This run uses the ASAP7 PDK with modified .lib files. The gates' delay, capacitance and power values were changed, so the results differ from those of the original ASAP7. The other PDK files (.lef, .gds, wire RC) are unchanged.

**src/rtl/change_dispenser.sv**
```systemverilog
// change_dispenser: payout controller for a 10-unit and a 5-unit coin hopper.
// Pays largest coin first, handshakes each coin with coin_sense, keeps the
// on-board coin inventory and reports the unpaid shortfall of each payout.
// Optional macro CHANGE_AUDIT_EN adds a 16-bit paid_total output that counts
// every value unit actually dispensed (wraps modulo 2^16).
//
// state   | meaning
// --------+-----------------------------------------------------------------
// S_IDLE  | waiting for a request, req_ready high
// S_SEL   | one cycle: choose the next coin or finish
// S_EJECT | selected hopper driven, waiting for coin_sense or timeout
// S_GAP   | hopper recovery, ejects low for GAP_CYC cycles
// S_DONE  | one cycle: done pulse, shortfall published
module change_dispenser #(
    parameter int AMT_W   = 8,
    parameter int CNT_W   = 6,
    parameter int TIMEOUT = 16,
    parameter int GAP_CYC = 2
) (
    input  logic             clk,
    input  logic             reset,
    input  logic             req_valid,
    input  logic [AMT_W-1:0] req_amount,
    output logic             req_ready,
    input  logic             load_10,
    input  logic             load_5,
    input  logic             coin_sense,
    output logic             eject_10,
    output logic             eject_5,
    output logic             done,
    output logic             short,
    output logic [AMT_W-1:0] remaining,
    output logic [CNT_W-1:0] inv_10,
`ifdef CHANGE_AUDIT_EN
    output logic [CNT_W-1:0] inv_5,
    output logic [15:0]      paid_total
`else
    output logic [CNT_W-1:0] inv_5
`endif
);

    localparam int TMR_MAX = (TIMEOUT > GAP_CYC) ? TIMEOUT : GAP_CYC;
    localparam int TMR_W   = $clog2(TMR_MAX + 1);
    localparam logic [AMT_W-1:0] TEN  = AMT_W'(10);
    localparam logic [AMT_W-1:0] FIVE = AMT_W'(5);
    localparam logic [CNT_W-1:0] INV_MAX = {CNT_W{1'b1}};

    typedef enum logic [2:0] {
        S_IDLE,
        S_SEL,
        S_EJECT,
        S_GAP,
        S_DONE
    } state_t;

    state_t           state_q;
    logic [AMT_W-1:0] rem_q;
    logic [TMR_W-1:0] tmr_q;
    logic             coin_10_q;
    logic             eject_10_q, eject_5_q, done_q, short_q;
    logic [AMT_W-1:0] remaining_q;
    logic [CNT_W-1:0] inv_10_q, inv_10_d, inv_5_q, inv_5_d;

    logic             in_eject, sensed, timed_out;
    logic [AMT_W-1:0] coin_val;

    assign in_eject  = (state_q == S_EJECT);
    assign sensed    = in_eject && coin_sense;
    assign timed_out = in_eject && !coin_sense && (tmr_q == '0);
    assign coin_val  = coin_10_q ? TEN : FIVE;

    assign req_ready = (state_q == S_IDLE);
    assign eject_10  = eject_10_q;
    assign eject_5   = eject_5_q;
    assign done      = done_q;
    assign short     = short_q;
    assign remaining = remaining_q;
    assign inv_10    = inv_10_q;
    assign inv_5     = inv_5_q;

    // Inventory next-state: jam clear beats load, load and dispense cancel, loads saturate.
    always_comb begin
        inv_10_d = inv_10_q;
        inv_5_d  = inv_5_q;
        if (timed_out && coin_10_q) begin
            inv_10_d = '0;
        end else if (sensed && coin_10_q) begin
            if (!load_10) inv_10_d = inv_10_q - 1'b1;
        end else if (load_10 && inv_10_q != INV_MAX) begin
            inv_10_d = inv_10_q + 1'b1;
        end
        if (timed_out && !coin_10_q) begin
            inv_5_d = '0;
        end else if (sensed && !coin_10_q) begin
            if (!load_5) inv_5_d = inv_5_q - 1'b1;
        end else if (load_5 && inv_5_q != INV_MAX) begin
            inv_5_d = inv_5_q + 1'b1;
        end
    end

    // Inventory registers.
    always_ff @(posedge clk or posedge reset) begin
        if (reset) begin
            inv_10_q <= '0;
            inv_5_q  <= '0;
        end else begin
            inv_10_q <= inv_10_d;
            inv_5_q  <= inv_5_d;
        end
    end

    // Payout sequencer with registered eject/done/status outputs.
    always_ff @(posedge clk or posedge reset) begin
        if (reset) begin
            state_q     <= S_IDLE;
            rem_q       <= '0;
            tmr_q       <= '0;
            coin_10_q   <= 1'b0;
            eject_10_q  <= 1'b0;
            eject_5_q   <= 1'b0;
            done_q      <= 1'b0;
            short_q     <= 1'b0;
            remaining_q <= '0;
        end else begin
            done_q <= 1'b0;
            case (state_q)
                S_IDLE: begin
                    if (req_valid) begin
                        rem_q       <= req_amount;
                        short_q     <= 1'b0;
                        remaining_q <= '0;
                        state_q     <= S_SEL;
                    end
                end
                S_SEL: begin
                    if (rem_q >= TEN && inv_10_q != '0) begin
                        coin_10_q  <= 1'b1;
                        eject_10_q <= 1'b1;
                        tmr_q      <= TMR_W'(TIMEOUT - 1);
                        state_q    <= S_EJECT;
                    end else if (rem_q >= FIVE && inv_5_q != '0) begin
                        coin_10_q  <= 1'b0;
                        eject_5_q  <= 1'b1;
                        tmr_q      <= TMR_W'(TIMEOUT - 1);
                        state_q    <= S_EJECT;
                    end else begin
                        done_q      <= 1'b1;
                        remaining_q <= rem_q;
                        short_q     <= (rem_q != '0);
                        state_q     <= S_DONE;
                    end
                end
                S_EJECT: begin
                    if (coin_sense) begin
                        rem_q      <= rem_q - coin_val;
                        eject_10_q <= 1'b0;
                        eject_5_q  <= 1'b0;
                        tmr_q      <= TMR_W'(GAP_CYC - 1);
                        state_q    <= S_GAP;
                    end else if (tmr_q == '0) begin
                        eject_10_q <= 1'b0;
                        eject_5_q  <= 1'b0;
                        state_q    <= S_SEL;
                    end else begin
                        tmr_q <= tmr_q - 1'b1;
                    end
                end
                S_GAP: begin
                    if (tmr_q == '0) state_q <= S_SEL;
                    else             tmr_q   <= tmr_q - 1'b1;
                end
                S_DONE:  state_q <= S_IDLE;
                default: state_q <= S_IDLE;
            endcase
        end
    end

`ifdef CHANGE_AUDIT_EN
    logic [15:0] paid_total_q;
    assign paid_total = paid_total_q;

    // Running total of value actually dispensed.
    always_ff @(posedge clk or posedge reset) begin
        if (reset)       paid_total_q <= '0;
        else if (sensed) paid_total_q <= paid_total_q + 16'(coin_val);
    end
`endif

endmodule

```
**config.mk**
```make
export PLATFORM = asap7
export DESIGN_NAME = change_dispenser
export DESIGN_NICKNAME = d
export VERILOG_FILES = /design/src/rtl/change_dispenser.sv
export SDC_FILE = /design/constraint.sdc
export NUM_CORES = 1
export LEC_CHECK = 0
export BUFFER_PORTS_ARGS = -buffer_cell BUFx2_ASAP7_75t_R
export CAP_MARGIN = 20
export CELL_PAD_IN_SITES_DETAIL_PLACEMENT = 0
export CELL_PAD_IN_SITES_GLOBAL_PLACEMENT = 1
export CORE_AREA = 1 1 7.8 13.1
export CORNER = TC
export CTS_CLUSTER_DIAMETER = 25
export DETAILED_ROUTE_END_ITERATION = 10
export DIE_AREA = 0 0 8.8 14.1
export PLACE_DENSITY = 0.88
export SLEW_MARGIN = 15
export SYNTH_ARGS = -nofsm -noshare
export SYNTH_HDL_FRONTEND = slang
export SYNTH_SLANG_ARGS = --single-unit
export TC_NLDM_LIB_FILES = /design/modified/asap7sc7p5t_AO_RVT_TT_nldm_211120.lib /design/modified/asap7sc7p5t_INVBUF_RVT_TT_nldm_220122.lib /design/modified/asap7sc7p5t_OA_RVT_TT_nldm_211120.lib /design/modified/asap7sc7p5t_SIMPLE_RVT_TT_nldm_211120.lib /design/modified/asap7sc7p5t_SEQ_RVT_TT_nldm_220123.lib
```
**constraint.sdc**
```tcl
# times in ps, capacitances in fF
create_clock -name clk -period 389 [get_ports clk]
set_input_delay 0 -clock clk [delete_from_list [all_inputs] [get_ports clk]]
set_output_delay 0 -clock clk [all_outputs]
set_load 3 [all_outputs]
```
**asap7_excerpts/config.mk**
```make
# Some lines of asap7/config.mk
# A value set with ?= is a default, which the design's own settings replace.
export DONT_USE_CELLS          = *x1p*_ASAP7* *xp*_ASAP7*
export DONT_USE_CELLS          += SDF* ICG*
export MIN_ROUTING_LAYER       ?= M2
export MIN_CLK_ROUTING_LAYER   ?= M4
export MAX_ROUTING_LAYER       ?= M7
```
**asap7_excerpts/tech.lef**
```lef
# Some lines of asap7/lef/asap7_tech_1x_201209.lef
LAYER M1
  TYPE ROUTING ;
  DIRECTION VERTICAL ;
  PITCH 0.036 ;
  WIDTH 0.018 ;
END M1
LAYER M2
  TYPE ROUTING ;
  DIRECTION HORIZONTAL ;
  WIDTH 0.018 ;
  PITCH 0.045 0.036 ;
END M2
LAYER M3
  TYPE ROUTING ;
  DIRECTION VERTICAL ;
  PITCH 0.036 ;
  WIDTH 0.018 ;
END M3
LAYER M4
  TYPE ROUTING ;
  DIRECTION HORIZONTAL ;
  PITCH 0.048 ;
  WIDTH 0.024 ;
END M4
LAYER M5
  TYPE ROUTING ;
  DIRECTION VERTICAL ;
  PITCH 0.048 ;
  WIDTH 0.024 ;
END M5
LAYER M6
  TYPE ROUTING ;
  DIRECTION HORIZONTAL ;
  PITCH 0.064 ;
  WIDTH 0.032 ;
END M6
LAYER M7
  TYPE ROUTING ;
  DIRECTION VERTICAL ;
  PITCH 0.064 ;
  WIDTH 0.032 ;
  TYPE ROUTING ;
  DIRECTION VERTICAL ;
END M7
# Some lines of asap7/lef/asap7sc7p5t_28_R_1x_220121a.lef
SITE asap7sc7p5t
  CLASS CORE ;
  SIZE 0.054 BY 0.270 ;
END asap7sc7p5t
```
**asap7_excerpts/setRC.tcl**
```tcl
# Some lines of asap7/setRC.tcl
# kohm/um and fF/um, for estimates until the routed wires are extracted.
set_layer_rc -layer M2 -resistance 4.62311E-02 -capacitance 1.84542E-01
set_layer_rc -layer M3 -resistance 3.63251E-02 -capacitance 1.53955E-01
set_layer_rc -layer M4 -resistance 2.03083E-02 -capacitance 1.89434E-01
set_layer_rc -layer M5 -resistance 1.93005E-02 -capacitance 1.71593E-01
set_layer_rc -layer M6 -resistance 1.18619E-02 -capacitance 1.76146E-01
set_layer_rc -layer M7 -resistance 1.25311E-02 -capacitance 1.47030E-01
set_wire_rc -signal -resistance 3.23151E-02 -capacitance 1.73323E-01
set_wire_rc -clock -resistance 5.13971E-02 -capacitance 1.44549E-01
```
**asap7_excerpts/modified/cells.lib**
```liberty
/* modified .lib (not the original values) */
/* An excerpt, not the whole library; the values are the modified ones that the flow read. It holds,
   for a selection of cell families, the type with the most instances after synthesis of the first
   run. Some cells of the worst setup path after layout of the first run are included. Delay tables
   are given for some arcs of that path, cut to the rows and columns near its slews and loads. Where
   several tables fit an arc's edges, the slowest sets its delay; tables that set no delay on this
   path are left out. Further tables are examples, with their first few index points only. Units and
   nominal conditions, the same in each file, are given once. Everything else is left out. */
/* /design/modified/asap7sc7p5t_AO_RVT_TT_nldm_211120.lib (modified) */
library (asap7sc7p5t_AO_RVT_TT_nldm_211120) {
  delay_model : table_lookup;
  capacitive_load_unit (1,ff);
  leakage_power_unit : "1pW";
  time_unit : "1ps";
  voltage_unit : "1V";
  input_threshold_pct_fall : 50;
  input_threshold_pct_rise : 50;
  nom_voltage : 0.7;
  output_threshold_pct_fall : 50;
  output_threshold_pct_rise : 50;
  slew_lower_threshold_pct_fall : 10;
  slew_lower_threshold_pct_rise : 10;
  slew_upper_threshold_pct_fall : 90;
  slew_upper_threshold_pct_rise : 90;
  lu_table_template (delay_template_7x7_x1) {
    variable_1 : input_net_transition;
    variable_2 : total_output_net_capacitance;
  }
  power_lut_template (power_template_7x7_x1) {
    variable_1 : input_transition_time;
    variable_2 : total_output_net_capacitance;
  }
  cell (AO21x1_ASAP7_75t_R) {
    area : 0.08748;
    leakage_power () {
      value : 63.0932;
    }
    pin (Y) {
      direction : output;
      function : "(A1 * A2) + (B)";
      internal_power () {
        related_pin : "B";
        when : "(!A1 * !A2)";
        rise_power (power_template_7x7_x1) {
          index_1 ("5, 10");
          index_2 ("0.72, 1.44");
          values ( \
            "0.151608, 0.157689", \
            "0.145368, 0.151106" \
          );
        }
      }
    }
    pin (A1) {
      direction : input;
      capacitance : 0.478181;
    }
    pin (A2) {
      direction : input;
      capacitance : 0.490217;
    }
    pin (B) {
      direction : input;
      capacitance : 0.490834;
    }
  }
  cell (AOI21x1_ASAP7_75t_R) {
    area : 0.11664;
    pin (Y) {
      direction : output;
      function : "(!A1 * !B) + (!A2 * !B)";
      timing () {
        related_pin : "A2";
        timing_sense : negative_unate;
        timing_type : combinational;
        cell_rise (delay_template_7x7_x1) {
          index_1 ("10, 20");
          index_2 ("0.36, 0.72, 1.44");
          values ( \
            "6.02095, 6.85857, 8.54833", \
            "7.35677, 8.32862, 10.1301" \
          );
        }
      }
    }
    pin (A1) {
      direction : input;
      capacitance : 0.956767;
    }
    pin (A2) {
      direction : input;
      capacitance : 0.828429;
    }
    pin (B) {
      direction : input;
      capacitance : 0.975558;
    }
  }
}
/* /design/modified/asap7sc7p5t_INVBUF_RVT_TT_nldm_220122.lib (modified) */
library (asap7sc7p5t_INVBUF_RVT_TT_nldm_211120) {
  lu_table_template (delay_template_7x7_x1) {
    variable_1 : input_net_transition;
    variable_2 : total_output_net_capacitance;
  }
  power_lut_template (power_template_7x7_x1) {
    variable_1 : input_transition_time;
    variable_2 : total_output_net_capacitance;
  }
  cell (BUFx2_ASAP7_75t_R) {
    area : 0.0729;
    leakage_power () {
      value : 92.7697;
    }
    pin (Y) {
      direction : output;
      function : "A";
      timing () {
        related_pin : "A";
        timing_sense : positive_unate;
        timing_type : combinational;
        cell_rise (delay_template_7x7_x1) {
          index_1 ("5, 10");
          index_2 ("1.44, 2.88, 5.76");
          values ( \
            "13.8827, 16.6007, 21.4986", \
            "15.3399, 18.0009, 22.9885" \
          );
        }
      }
    }
    pin (A) {
      direction : input;
      capacitance : 0.491537;
    }
  }
  cell (INVx1_ASAP7_75t_R) {
    area : 0.04374;
    leakage_power () {
      value : 38.3691;
    }
    pin (Y) {
      direction : output;
      function : "!A";
      timing () {
        related_pin : "A";
        timing_sense : negative_unate;
        timing_type : combinational;
        cell_fall (delay_template_7x7_x1) {
          index_1 ("20, 40, 80");
          index_2 ("0.72, 1.44");
          values ( \
            "6.06366, 8.02458", \
            "7.9614, 10.6936", \
            "10.4145, 14.2307" \
          );
        }
      }
      internal_power () {
        related_pin : "A";
        rise_power (power_template_7x7_x1) {
          index_1 ("5, 10, 20");
          index_2 ("0.72, 1.44");
          values ( \
            "0.178717, 0.183393", \
            "0.170868, 0.17528", \
            "0.168117, 0.170905" \
          );
        }
      }
    }
    pin (A) {
      direction : input;
      capacitance : 0.564134;
    }
  }
  cell (INVx2_ASAP7_75t_R) {
    area : 0.05832;
    pin (Y) {
      direction : output;
      function : "!A";
      timing () {
        related_pin : "A";
        timing_sense : negative_unate;
        timing_type : combinational;
        cell_rise (delay_template_7x7_x1) {
          index_1 ("20, 40");
          index_2 ("2.88, 5.76, 11.52");
          values ( \
            "8.89152, 12.4683, 19.2677", \
            "12.0501, 16.6867, 23.7601" \
          );
        }
      }
    }
    pin (A) {
      direction : input;
      capacitance : 1.08546;
    }
  }
}
/* /design/modified/asap7sc7p5t_OA_RVT_TT_nldm_211120.lib (modified) */
library (asap7sc7p5t_OA_RVT_TT_nldm_211120) {
  lu_table_template (delay_template_7x7_x1) {
    variable_1 : input_net_transition;
    variable_2 : total_output_net_capacitance;
  }
  cell (OA21x2_ASAP7_75t_R) {
    area : 0.10206;
    leakage_power () {
      value : 120.919;
    }
    pin (Y) {
      direction : output;
      function : "(A1 * B) + (A2 * B)";
      timing () {
        related_pin : "A1";
        timing_sense : positive_unate;
        timing_type : combinational;
        cell_rise (delay_template_7x7_x1) {
          index_1 ("5, 10, 20");
          index_2 ("1.44, 2.88");
          values ( \
            "16.1969, 19.0288", \
            "17.3647, 20.1947", \
            "19.9067, 22.6937" \
          );
        }
      }
    }
    pin (A1) {
      direction : input;
      capacitance : 0.560231;
    }
    pin (A2) {
      direction : input;
      capacitance : 0.59074;
    }
    pin (B) {
      direction : input;
      capacitance : 0.578381;
    }
  }
}
/* /design/modified/asap7sc7p5t_SIMPLE_RVT_TT_nldm_211120.lib (modified) */
library (asap7sc7p5t_SIMPLE_RVT_TT_nldm_211120) {
  lu_table_template (delay_template_7x7_x1) {
    variable_1 : input_net_transition;
    variable_2 : total_output_net_capacitance;
  }
  cell (AND3x1_ASAP7_75t_R) {
    area : 0.08748;
    leakage_power () {
      value : 38.2888;
    }
    pin (Y) {
      direction : output;
      function : "(A * B * C)";
      timing () {
        related_pin : "A";
        timing_sense : positive_unate;
        timing_type : combinational;
        cell_rise (delay_template_7x7_x1) {
          index_1 ("5, 10");
          index_2 ("0.72, 1.44");
          values ( \
            "11.3897, 13.3565", \
            "12.0635, 14.0549" \
          );
        }
      }
    }
    pin (A) {
      direction : input;
      capacitance : 0.619243;
    }
    pin (B) {
      direction : input;
      capacitance : 0.580666;
    }
    pin (C) {
      direction : input;
      capacitance : 0.579904;
    }
  }
  cell (FAx1_ASAP7_75t_R) {
    area : 0.20412;
    leakage_power () {
      value : 167.629;
    }
    pin (CON) {
      direction : output;
      function : "(!A * !B) + (!A * !CI) + (!B * !CI)";
      timing () {
        related_pin : "CI";
        timing_sense : negative_unate;
        timing_type : combinational;
        when : "(A * !B)";
        cell_fall (delay_template_7x7_x1) {
          index_1 ("5, 10, 20");
          index_2 ("1.44, 2.88");
          values ( \
            "11.0344, 16.0678", \
            "12.0407, 17.0785", \
            "13.9195, 19.0141" \
          );
        }
      }
    }
    pin (SN) {
      direction : output;
      function : "(A * B * !CI) + (A * !B * CI) + (!A * B * CI) + (!A * !B * !CI)";
    }
    pin (A) {
      direction : input;
      capacitance : 1.42503;
    }
    pin (B) {
      direction : input;
      capacitance : 1.55743;
    }
    pin (CI) {
      direction : input;
      capacitance : 1.16568;
    }
  }
  cell (NAND2x1_ASAP7_75t_R) {
    area : 0.08748;
    leakage_power () {
      value : 74.8131;
    }
    pin (Y) {
      direction : output;
      function : "(!A) + (!B)";
      timing () {
        related_pin : "A";
        timing_sense : negative_unate;
        timing_type : combinational;
        cell_rise (delay_template_7x7_x1) {
          index_1 ("5, 10");
          index_2 ("0.72, 1.44, 2.88");
          values ( \
            "8.09414, 10.4062, 14.9158", \
            "9.43215, 11.8201, 16.3146" \
          );
        }
      }
    }
    pin (A) {
      direction : input;
      capacitance : 0.960478;
    }
    pin (B) {
      direction : input;
      capacitance : 0.960621;
    }
  }
  cell (NOR2x1_ASAP7_75t_R) {
    area : 0.08748;
    leakage_power () {
      value : 59.0852;
    }
    pin (Y) {
      direction : output;
      function : "(!A * !B)";
      timing () {
        related_pin : "A";
        timing_sense : negative_unate;
        timing_type : combinational;
        cell_rise (delay_template_7x7_x1) {
          index_1 ("5, 10");
          index_2 ("0.72, 1.44");
          values ( \
            "6.83716, 8.90402", \
            "7.94484, 10.028" \
          );
        }
      }
    }
    pin (A) {
      direction : input;
      capacitance : 0.841142;
    }
    pin (B) {
      direction : input;
      capacitance : 0.854431;
    }
  }
  cell (OR3x1_ASAP7_75t_R) {
    area : 0.08748;
    leakage_power () {
      value : 75.0777;
    }
    pin (Y) {
      direction : output;
      function : "(A) + (B) + (C)";
      timing () {
        related_pin : "C";
        timing_sense : positive_unate;
        timing_type : combinational;
        cell_fall (delay_template_7x7_x1) {
          index_1 ("5, 10, 20, 40, 80, 160");
          index_2 ("2.88, 5.76, 11.52");
          values ( \
            "28.8575, 36.7829, 51.5006", \
            "29.7382, 37.6403, 52.3744", \
            "31.3235, 39.2514, 53.9855", \
            "34.222, 42.1276, 56.8921", \
            "38.5663, 46.6093, 61.4568", \
            "45.0485, 53.3888, 68.3924" \
          );
        }
      }
    }
    pin (A) {
      direction : input;
      capacitance : 0.437717;
    }
    pin (B) {
      direction : input;
      capacitance : 0.409266;
    }
    pin (C) {
      direction : input;
      capacitance : 0.409478;
    }
  }
  cell (OR4x1_ASAP7_75t_R) {
    area : 0.10206;
    pin (Y) {
      direction : output;
      function : "(A) + (B) + (C) + (D)";
      timing () {
        related_pin : "C";
        timing_sense : positive_unate;
        timing_type : combinational;
        cell_fall (delay_template_7x7_x1) {
          index_1 ("20, 40, 80");
          index_2 ("1.44, 2.88");
          values ( \
            "33.2098, 38.2832", \
            "36.1706, 41.2358", \
            "40.9327, 46.1957" \
          );
        }
      }
    }
    pin (A) {
      direction : input;
      capacitance : 0.441169;
    }
    pin (B) {
      direction : input;
      capacitance : 0.408373;
    }
    pin (C) {
      direction : input;
      capacitance : 0.405355;
    }
    pin (D) {
      direction : input;
      capacitance : 0.419752;
    }
  }
  cell (TIEHIx1_ASAP7_75t_R) {
    area : 0.04374;
    leakage_power () {
      value : 0.596246;
    }
    pin (H) {
      direction : output;
      function : "1";
    }
  }
  cell (XNOR2x1_ASAP7_75t_R) {
    area : 0.17496;
    leakage_power () {
      value : 144.056;
    }
    pin (Y) {
      direction : output;
      function : "(A * B) + (!A * !B)";
      timing () {
        related_pin : "A";
        timing_sense : positive_unate;
        timing_type : combinational;
        when : "B";
        cell_rise (delay_template_7x7_x1) {
          index_1 ("5, 10, 20");
          index_2 ("0.72, 1.44, 2.88");
          values ( \
            "16.0107, 17.8156, 20.6956", \
            "17.203, 18.9286, 21.8748", \
            "19.8033, 21.5201, 24.5009" \
          );
        }
      }
    }
    pin (A) {
      direction : input;
      capacitance : 1.07889;
    }
    pin (B) {
      direction : input;
      capacitance : 1.07661;
    }
  }
}
/* /design/modified/asap7sc7p5t_SEQ_RVT_TT_nldm_220123.lib (modified) */
library (asap7sc7p5t_SEQ_RVT_TT_nldm_220123) {
  lu_table_template (delay_template_7x7) {
    variable_1 : input_net_transition;
    variable_2 : total_output_net_capacitance;
  }
  power_lut_template (passive_power_template_7x1) {
    variable_1 : input_transition_time;
  }
  cell (DFFASRHQNx1_ASAP7_75t_R) {
    area : 0.37908;
    leakage_power () {
      value : 178.904;
    }
    pin (QN) {
      direction : output;
      function : "IQN";
      timing () {
        related_pin : "CLK";
        timing_sense : non_unate;
        timing_type : rising_edge;
        cell_rise (delay_template_7x7) {
          index_1 ("10, 20, 40");
          index_2 ("5.76, 11.52, 23.04");
          values ( \
            "52.545, 68.3261, 98.228", \
            "54.7281, 70.5224, 100.323", \
            "58.3538, 74.1325, 104.035" \
          );
        }
      }
    }
    pin (CLK) {
      direction : input;
      capacitance : 0.495302;
      internal_power () {
        when : "(!D * !RESETN * !SETN * !QN)";
        rise_power (passive_power_template_7x1) {
          index_1 ("5, 10");
          values ( \
            "0.408531, 0.404085" \
          );
        }
      }
    }
    pin (D) {
      direction : input;
      capacitance : 0.600997;
    }
    pin (RESETN) {
      direction : input;
      capacitance : 0.791575;
    }
    pin (SETN) {
      direction : input;
      capacitance : 1.15501;
    }
    ff (IQN,IQNN) {
      clear : "!SETN";
      clocked_on : "CLK";
      next_state : "!D";
      preset : "!RESETN";
    }
  }
}
```
(results with the modified .lib)
# == Use of the excerpt's cells after synthesis of the first run ==
# synth_cell_usage
lib_cell,n,area_um2
INVx1,54,2.362
DFFASRHQNx1,41,15.542
AO21x1,28,2.449
BUFx2,18,1.312
AND3x1,17,1.487
OA21x2,16,1.633
NAND2x1,11,0.962
AOI21x1,7,0.816
OR3x1,7,0.612
OR4x1,6,0.612
NOR2x1,5,0.437
INVx2,3,0.175
FAx1,2,0.408
XNOR2x1,2,0.350
TIEHIx1,1,0.044
other types (16),83,10.016
total,301,39.220

# == Slew, load and delay along the final worst setup path of the first run ==
# With extracted wires. A load is pins plus wire; the timer also models wire resistance, so a delay can differ from the table's value at that load.
# layout_path_start
path_kind,reg-to-reg
launch_clock_arrival_ps,45.7
# layout_arcs
lib_cell,arc,edge_in_out,input_wire_delay_ps,in_slew_ps,load_cap_fF,arc_delay_ps
DFFASRHQNx1,CLK to QN,rise to rise,0.0,20.9,7.35,58.9
INVx1,A to Y,rise to fall,0.5,51.5,1.07,10.1
OR3x1,C to Y,fall to fall,0.1,11.3,10.28,47.9
OR3x1,C to Y,fall to fall,2.1,62.7,3.56,38.3
INVx2,A to Y,fall to rise,0.6,25.2,4.93,12.3
FAx1,CI to CON,rise to fall,0.3,16.6,2.39,16.6
OR4x1,C to Y,fall to fall,0.2,25.7,1.49,34.2
AOI21x1,A2 to Y,fall to rise,0.0,15.2,0.48,7.0
AO221x1,A2 to Y,rise to rise,0.0,7.7,0.86,16.2
# layout_path_end
t_arrival_ps,291.1
required_ps,424.2
setup_slack_ps,133.1

(results with the modified .lib)
==> results.txt, run 1 <==
Yosys top cell by area: DFFASRHQNx1
max_cap viols: 0
ranking of synthesized cells by area: DFFASRHQNx1 40%, AO21x1 6.2%, INVx1 6.0%, OA21x2 4.2%, OAI22x1 4.1%
ant diodes: 0
Num CTS Buffers: 5
PortBufs: 38
crit end category: register
boundary pin count: 39
crit-path max FO: 14
Layout Nets: 413
Rows: 44
die height: 14.1 um
vias in the first global route: 2,966
#FFs+latches synth: 41
most frequent cells in the layout: 69 x BUFx2, 54 x INVx1, 41 x DFFASRHQNx1, 41 x TIEHIx1, 28 x AO21x1
# setup viols final: 0
power density cells: 18,700 nW/um^2
die span in x: 8.80 um
clk_skew: 4.21 ps
YS warnings: 1
cell count after synthesis: 301
RSZ-0062 raised after global routing: no
Cell Area, Synth: 39.2 sq um
clk slew on worst S/H paths: 22 ps
commonest non-fill, non-tap cell in the layout: BUFx2
H-tree levels: 2
WP data arrival: 291 ps
FF+latch area: 15.5 sq um
maximum clock path buffer count: 2
share of cells above drive strength 1: 29.4%
grt ovf: 0
VDD IR max: 3.36 mV
Setup Fix Bufs, Post-CTS: 0
vias per cell: 6.31
Slew @ Worst Pin: 107 ps
final WL: 801 um
die footprint: 124 sq um
Synth cell types: 31
drt wl/cell: 1.65 um
Post-CTS Hold Buffers: 30
drt drc: 0
Core ar.: 80.2 sq um
# resized after CTS: 0
vias: 3,067
Seq/Total Area, Yosys: 39.6%
first-pass GRT wire length: 1310 um
Root Driver: BUFx4
Worst Hold Class: in2reg
Area Growth Syn to Fin: 22.4%
Final period util: 65.8%
max-slew violation count: 0
syn_area_per_cell: 0.130 sq um
GRT Total Usage: 8.26%
Setup Crit Path Kind: reg2reg
drt initial violations: 72
fill count: 479
WP data required: 424 ps
main flop type after synthesis: DFFASRHQNx1
DP HPWL: 606 um
crit start category: register
status: completed
area occupied by multi-input gates: 19.4 sq um
CTS sink cnt: 41
Synth top area share: 39.6%
post-route ant nets: 0
Pleak: 20.1 nW
Pre-antenna DRT Iters: 4
Post-Layout Cell Count: 486
CTS tree: built
largest net degree at the start of global routing: 18
Hold Violations, Final: 0
Async SR Flop Fraction: 100%
Max-Slew Margin vs Limit: 66.4%
global placement routability congestion: 0.521
Highest Clock Rate: 3.91 GHz
TNS Setup: 0 ps
Initial Util: 48.9%
placed cells: 447
fin crit period: 256 ps
Clock Latency Late Sink: 47 ps
==> state kept, by name, indices dropped and copies added, names as in the netlist <==
signal and count:
inv_10 6, inv_5 6, eject_10 1, tmr_q 5
state_q 3, rem_q 8, remaining 8, done 1
short 1, eject_5 1, coin_10_q 1
==> worst paths after layout <==
check	startpoint	endpoint	slack (ps)	cells after the start
worst max-delay path	state_q[2]$_DFFE_PP0P_	inv_10[4]$_DFFE_PP0P_	133	8
worst min register to register	eject_5$_DFFE_PP0P_	eject_5$_DFFE_PP0P_	34	1
worst min-delay path	req_amount[5]	rem_q[5]$_DFFE_PP0P_	2	6
max in group asynchronous	reset	tmr_q[1]$_DFFE_PP0P_	325	6
min in group asynchronous	reset	done$_DFF_PP0_	13	5
worst max register to register	state_q[2]$_DFFE_PP0P_	inv_10[4]$_DFFE_PP0P_	133	8
==> cells in the mapped netlist (7+ instances only) <==
library cell  number
AOI22x1            9
OAI22x1           11
AND2x2            10
OAI21x1           10
BUFx2             18
AOI21x1            7
OR3x1              7
DFFASRHQNx1       41
NAND2x1           11
AO21x1            28
INVx1             54
AND3x1            17
OA21x2            16
==> final cells by class <==
| type | instances | share of cell area [%] |
|---|---|---|
| sequential | 41 | 32.4 |
| clock buffer | 5 | 1.06 |
| timing repair buffer | 71 | 11.3 |
| inverter | 57 | 5.28 |
| tie | 41 | 3.74 |
| tap | 88 | 5.34 |
| multi-input combinational | 180 | 40.4 |
| clock inverter | 3 | 0.516 |
==> power by group <==
part	switching (mW)	internal, mW
Combinational	0.214	0.234
Sequential	0.0801	0.299
Clock	0.0474	0.0255
Total	0.341	0.558
==> logic make-up (layout without fill, tap and decap cells) <==
group,after synthesis,count (layout),share of synthesized area [%]
AO/OA/AOI/OAI,99,99,28.8
buffers and inverters,79,136,10.9
AND/OR/NAND/NOR,76,76,18.3
flip-flops,41,41,39.6
XOR/XNOR,3,3,1.30
adder cells (fa/ha/maj),2,2,1.04
other,1,41,0.112
==> critical path, cell delays in order, from the launching register on <==
cell and delay, ps:
DFFASRHQNx1 59, INVx1 10, OR3x1 48, OR3x1 38, INVx2 12, FAx1 17, OR4x1 34, AOI21x1 7
AO221x1 16
==> metal layers <==
layer	wire length [um]	track usage, %	vias to the layer above
M7	0	0	-
M6	0	0	0
M5	30	3.19	0
M4	49	2.07	28
M3	453	19.3	131
M2	267	15.3	1724
M1	-	-	1184
==> per-stage QoR <==
| stage | total power, mW | instance area, sq um | setup WS, ps | utilization [%] | hold slack [ps] |
|---|---|---|---|---|---|
| global placement | 0.814 | 44.6 | 144 | 55.6 | 20.3 |
| CTS | 0.900 | 47.9 | 138 | 59.8 | 0.655 |
| detailed placement | 0.820 | 45.0 | 140 | 56.1 | 20.6 |
| floorplan | 0.773 | 41.0 | 172 | - | 4.56 |
| finish | 0.899 | 48.0 | 133 | 59.9 | 2.35 |
| global route | 0.930 | 48.0 | 126 | 59.9 | 1.42 |
Power figures use the tool's default switching activity.
==> inputs of run 2 (changes only) <==
- CORE_AREA: 1 1 7.8 13.1 -> 1 1 8.5 14.1
- DIE_AREA: 0 0 8.8 14.1 -> 0 0 9.5 15.1
- PLACE_DENSITY: 0.88 -> 0.8
- clock period: 389 -> 220 ps (I/O delays scaled with it)
(results with the modified .lib)
==> run 2 against run 1 <==
Compared with the run above:
- largest cell class unchanged
- clock-buffer cell count is the same
- combinational power grew 97%
- total power grew 80%
- die area grew 16%
- first-iteration DRC count shrank 5.6%
==> results.txt, run 2 (synthesis gave the netlist of run 1 again) <==
WP data arrival: 237 ps
crit-path max FO: 10
clock share of power: 7.3%
RSZ-0062 raised after global routing: no
Pleak: 20.8 nW
drt wl/cell: 1.64 um
Pint: 1.02 mW
largest net degree at the start of global routing: 23
boundary pin count: 39
max-slew violation count: 0
VDD IR max: 5.53 mV
Clock Latency Late Sink: 46 ps
WP data required: 255 ps
Slew @ Worst Pin: 114 ps
# setup viols final: 0
vias per cell: 6.16
fin crit period: 202 ps
PortBufs: 38
P_sw: 0.605 mW
die span in x: 9.50 um
post-route setup slack: 18.2 ps
final WL: 822 um
CTS tree: built
maximum clock path buffer count: 2
vias in the first global route: 2,962
Crit. Startpoint: state_q[2]$_DFFE_PP0P_
Worst Hold Class: in2reg
Num CTS Buffers: 5
die footprint: 143 sq um
power density cells: 33,200 nW/um^2
die height: 15.1 um
global placement routability congestion: 0.565
ant diodes: 0
grt ovf: 0
DP HPWL: 633 um
Final period util: 91.7%
Fin Hold WS: 1.99 ps
sequential share of power: 38.5%
Core ar.: 96.6 sq um
drt initial violations: 68
crit start category: register
most frequent cells in the layout: 66 x BUFx2, 54 x INVx1, 41 x DFFASRHQNx1, 41 x TIEHIx1, 28 x AO21x1
Net Sw Frac: 37.3%
vias: 3,091
Layout Nets: 422
share of cells above drive strength 1: 30.8%
TNS Setup: 0 ps
Area Growth Syn to Fin: 24.6%
Pre-antenna DRT Iters: 3
CTS sink cnt: 41
Initial Util: 40.6%
Highest Clock Rate: 4.96 GHz
GRT Total Usage: 7.38%
Root Driver: BUFx4
Max-Slew Margin vs Limit: 64.4%
drt drc: 0
Setup Crit Path Kind: reg2reg
post-route ant nets: 0
pre-CTS setup slack: 22.1 ps
Reg-to-Reg Start: state_q[2]$_DFFE_PP0P_
clk slew on worst S/H paths: 21 ps
max_cap viols: 0
clk_skew: 3.05 ps
H-tree levels: 2
crit end category: register
Hold Violations, Final: 0
commonest non-fill, non-tap cell in the layout: BUFx2
first-pass GRT wire length: 1350 um
status: completed
Comb power frac: 54.2%
Rows: 48
hold_sp: req_amount[4]
-- run 2: cell types whose count changed in the layout (fill, tap and decap cells not counted) --
cell,delta
BUFx6f,+1
INVx3,-1
BUFx3,+12
BUFx12f,-1
INVx5,-1
INVx4,+1
BUFx2,-3
-- run 2: final timing paths --
check	endpoint	slack, ps	cells after the start
worst min-delay path	rem_q[4]$_DFFE_PP0P_	2	6
max in group asynchronous	tmr_q[3]$_DFFE_PP0P_	147	5
worst min register to register	eject_5$_DFFE_PP0P_	35	1
min in group asynchronous	inv_5[3]$_DFFE_PP0P_	10	4
worst max-delay path	inv_5[4]$_DFFE_PP0P_	18	10
worst max register to register	inv_5[4]$_DFFE_PP0P_	18	10
-- run 2: stage by stage --
step	power, mW	utilization [%]	instances	cell area [sq um]
after floorplan	1.37	-	341	41.0
after detailed placement	1.49	47.8	467	46.2
after global placement	1.49	47.8	467	46.2
final	1.62	50.6	502	48.9
after global routing	1.68	50.6	502	48.9
after CTS	1.63	50.6	502	48.9
-- run 2: metal layers --
metal	share of wire (%)	vias up	GRT usage, %	wire length [um]
M6	0	0	0	0
M7	0	-	0	0
M2	33	1719	13.8	272
M1	-	1201	-	-
M5	2.8	0	2.42	23
M4	7.2	22	2.03	59
M3	57	149	17.1	467
-- run 2: power groups by stage --
| stage | registers [mW] | clock network [mW] | logic, mW |
|---|---|---|---|
| detailed placement | 0.633 | 0 | 0.861 |
| global placement | 0.633 | 0 | 0.854 |
| finish | 0.624 | 0.118 | 0.880 |
| floorplan | 0.625 | 0 | 0.742 |
| CTS | 0.625 | 0.120 | 0.881 |
| global route | 0.632 | 0.126 | 0.919 |
-- run 2: what timing repair did --
item	CTS	global route
hold endpoints to repair	41	0
setup buffers	0	0
hold buffers	28	0
resized for setup	0	0
-- run 2: final cells by class --
type,instances,area (sq um)
Tap cell,96,2.80
Clock buffer,5,0.510
Inverter,57,2.54
Multi-Input combinational cell,180,19.4
Clock inverter,2,0.160
Fill cell,569,47.7
Tie cell,41,1.79
Sequential cell,41,15.5
Timing Repair Buffer,80,6.15
-- run 2: worst max-delay path, stage by stage, from the launching register on --
cell	delay [ps]
DFFASRHQNx1	39
BUFx3	22
AND4x1	22
NAND2x1	17
INVx2	13
FAx1	15
OR3x1	24
INVx1	5
AO21x1	12
AND3x1	12
AO21x1	8
==> inputs of run 3 (changes only) <==
- CELL_PAD_IN_SITES_DETAIL_PLACEMENT: 0 -> 1
(results with the modified .lib)
==> run 3 against run 2 <==
Compared with the run above:
- non-clock buffer count unchanged
- critical path depth unchanged
- first-iteration DRC count up 10%
- hold slack better by 1.6 ps
- clock-buffer cell count unchanged
- register-to-register slack about the same
==> results.txt, run 3 (synthesis gave the netlist of run 1 again) <==
Hold Violations, Final: 0
TNS Setup: 0 ps
GRT Total Usage: 7.76%
Hold Path Sink: rem_q[6]$_DFFE_PP0P_
Clock Latency Late Sink: 46 ps
Setup Crit Path Kind: reg2reg
maximum clock path buffer count: 2
vias in the first global route: 3,073
PortBufs: 38
Worst Hold Class: in2reg
global placement routability congestion: 0.565
Highest Clock Rate: 4.97 GHz
WP data required: 255 ps
first-pass GRT wire length: 1430 um
Slew @ Worst Pin: 116 ps
DR top layer: M5
M3 WL: 509 um
hold_sp: req_amount[6]
Final period util: 91.5%
clk slew on worst S/H paths: 20 ps
ant diodes: 0
max-slew violation count: 0
Pleak: 20.8 nW
Reg2Reg Depth: 10
drt wl/cell: 1.75 um
boundary pin count: 39
CTS tree: built
H-tree levels: 2
die height: 15.1 um
Root Driver: BUFx4
# resized after CTS: 0
commonest non-fill, non-tap cell in the layout: BUFx2
Critical Path Max Stage Delay: 39 ps
drt initial violations: 75
power density cells: 33,300 nW/um^2
Total Power: 1.63 mW
Area Growth Syn to Fin: 24.6%
R2R Setup Slk: 19 ps
Num CTS Buffers: 5
VDD IR max: 5.16 mV
Pre-antenna DRT Iters: 4
max_cap viols: 0
slowest stage cell, crit path: DFFASRHQNx1
Reg-to-Reg Start: state_q[2]$_DFFE_PP0P_
WP data arrival: 236 ps
Hold Path Depth: 6
Layout Nets: 422
crit end category: register
largest net degree at the start of global routing: 23
Core ar.: 96.6 sq um
vias per cell: 6.25
grt ovf: 0
M2 wire length: 290 um
reg-to-reg endpoint: inv_5[4]$_DFFE_PP0P_
drt drc: 0
clk_skew: 2.82 ps
fin crit period: 201 ps
Rows: 48
die span in x: 9.50 um
fill count: 719
RSZ-0062 raised after global routing: no
share of cells above drive strength 1: 30.8%
die footprint: 143 sq um
Max-Slew Margin vs Limit: 63.8%
Top cell by count, worst path: AO21x1
CTS sink cnt: 41
crit start category: register
post-route ant nets: 0
post-layout util: 50.6%
Initial Util: 40.6%
vias: 3,135
final WL: 878 um
crit-path max FO: 10
crit-path cells: BUFx3 > AND4x1 > NAND2x1 > INVx2 > FAx1 > OR3x1 > INVx1 > AO21x1 > AND3x1 > AO21x1
status: completed
routed wl M4: 55 um
DP HPWL: 683 um
# setup viols final: 0
most frequent cells in the layout: 66 x BUFx2, 54 x INVx1, 41 x DFFASRHQNx1, 41 x TIEHIx1, 28 x AO21x1
## run 3: cell counts in the layout (fill, tap and decap cells not counted)
Identical to the previous run, type by type.
## run 3: worst max-delay path: cells and delay by family (launching register included)
| kind | cells | cell delay (ps) |
|---|---|---|
| adders and majority gates | 1 | 15 |
| and+or+nand+nor | 4 | 76 |
| buffers and inverters | 3 | 39 |
| DFF | 1 | 39 |
| AOI/OAI and AO/OA | 2 | 21 |
## run 3: how the worst max path moves through the flow
stage / startpoint / slack, ps / to
6_report: state_q[2]$_DFFE_PP0P_ / 19 / inv_5[4]$_DFFE_PP0P_
5_1_grt: state_q[2]$_DFFE_PP0P_ / 12 / inv_5[4]$_DFFE_PP0P_
4_1_cts: state_q[2]$_DFFE_PP0P_ / 19 / inv_5[4]$_DFFE_PP0P_
3_5_place_dp: state_q[2]$_DFFE_PP0P_ / 21 / inv_5[4]$_DFFE_PP0P_
3_3_place_gp: state_q[2]$_DFFE_PP0P_ / 26 / inv_5[4]$_DFFE_PP0P_
2_1_floorplan: state_q[0]$_DFFE_PP0P_ / 3 / inv_10[4]$_DFFE_PP0P_
## run 3: per-stage QoR
stage               area (sq um)  hold WS (ps)  std cells  setup slack (ps)
floorplan                   41.0          4.56        341              2.74
global placement            46.2          19.4        467              25.6
detailed placement          46.2          19.7        467              21.0
CTS                         48.9          1.45        502              19.4
global route                48.9          3.03        502              12.2
finish                      48.9          3.62        502              18.7
## run 3: per-layer routing
metal  global-route usage [%]  up-vias
M6                          0        0
M1                          -     1201
M7                          0        -
M3                       18.6      126
M5                       2.31        0
M4                       1.80       25
M2                       14.3     1783
## run 3: power breakdown
part / total (mW) / switching (mW) / internal (mW)
combinational: 0.884 / 0.437 / 0.447
clock: 0.117 / 0.0758 / 0.0415
sequential: 0.627 / 0.0984 / 0.528
## run 3: final cells by class
cell class | instances | area [sq um] | area share, %
multi-input combinational | 180 | 19.4 | 39.6
timing repair buffer | 80 | 6.15 | 12.6
clock inverter | 2 | 0.160 | 0.328
tap | 96 | 2.80 | 5.73
inverter | 57 | 2.54 | 5.19
sequential | 41 | 15.5 | 31.8
clock buffer | 5 | 0.510 | 1.04
tie | 41 | 1.79 | 3.67
## run 3: timing repair
action                    4_1_cts  5_1_grt
hold buffers                   28        0
setup buffers                   0        0
hold endpoints to repair       41        0
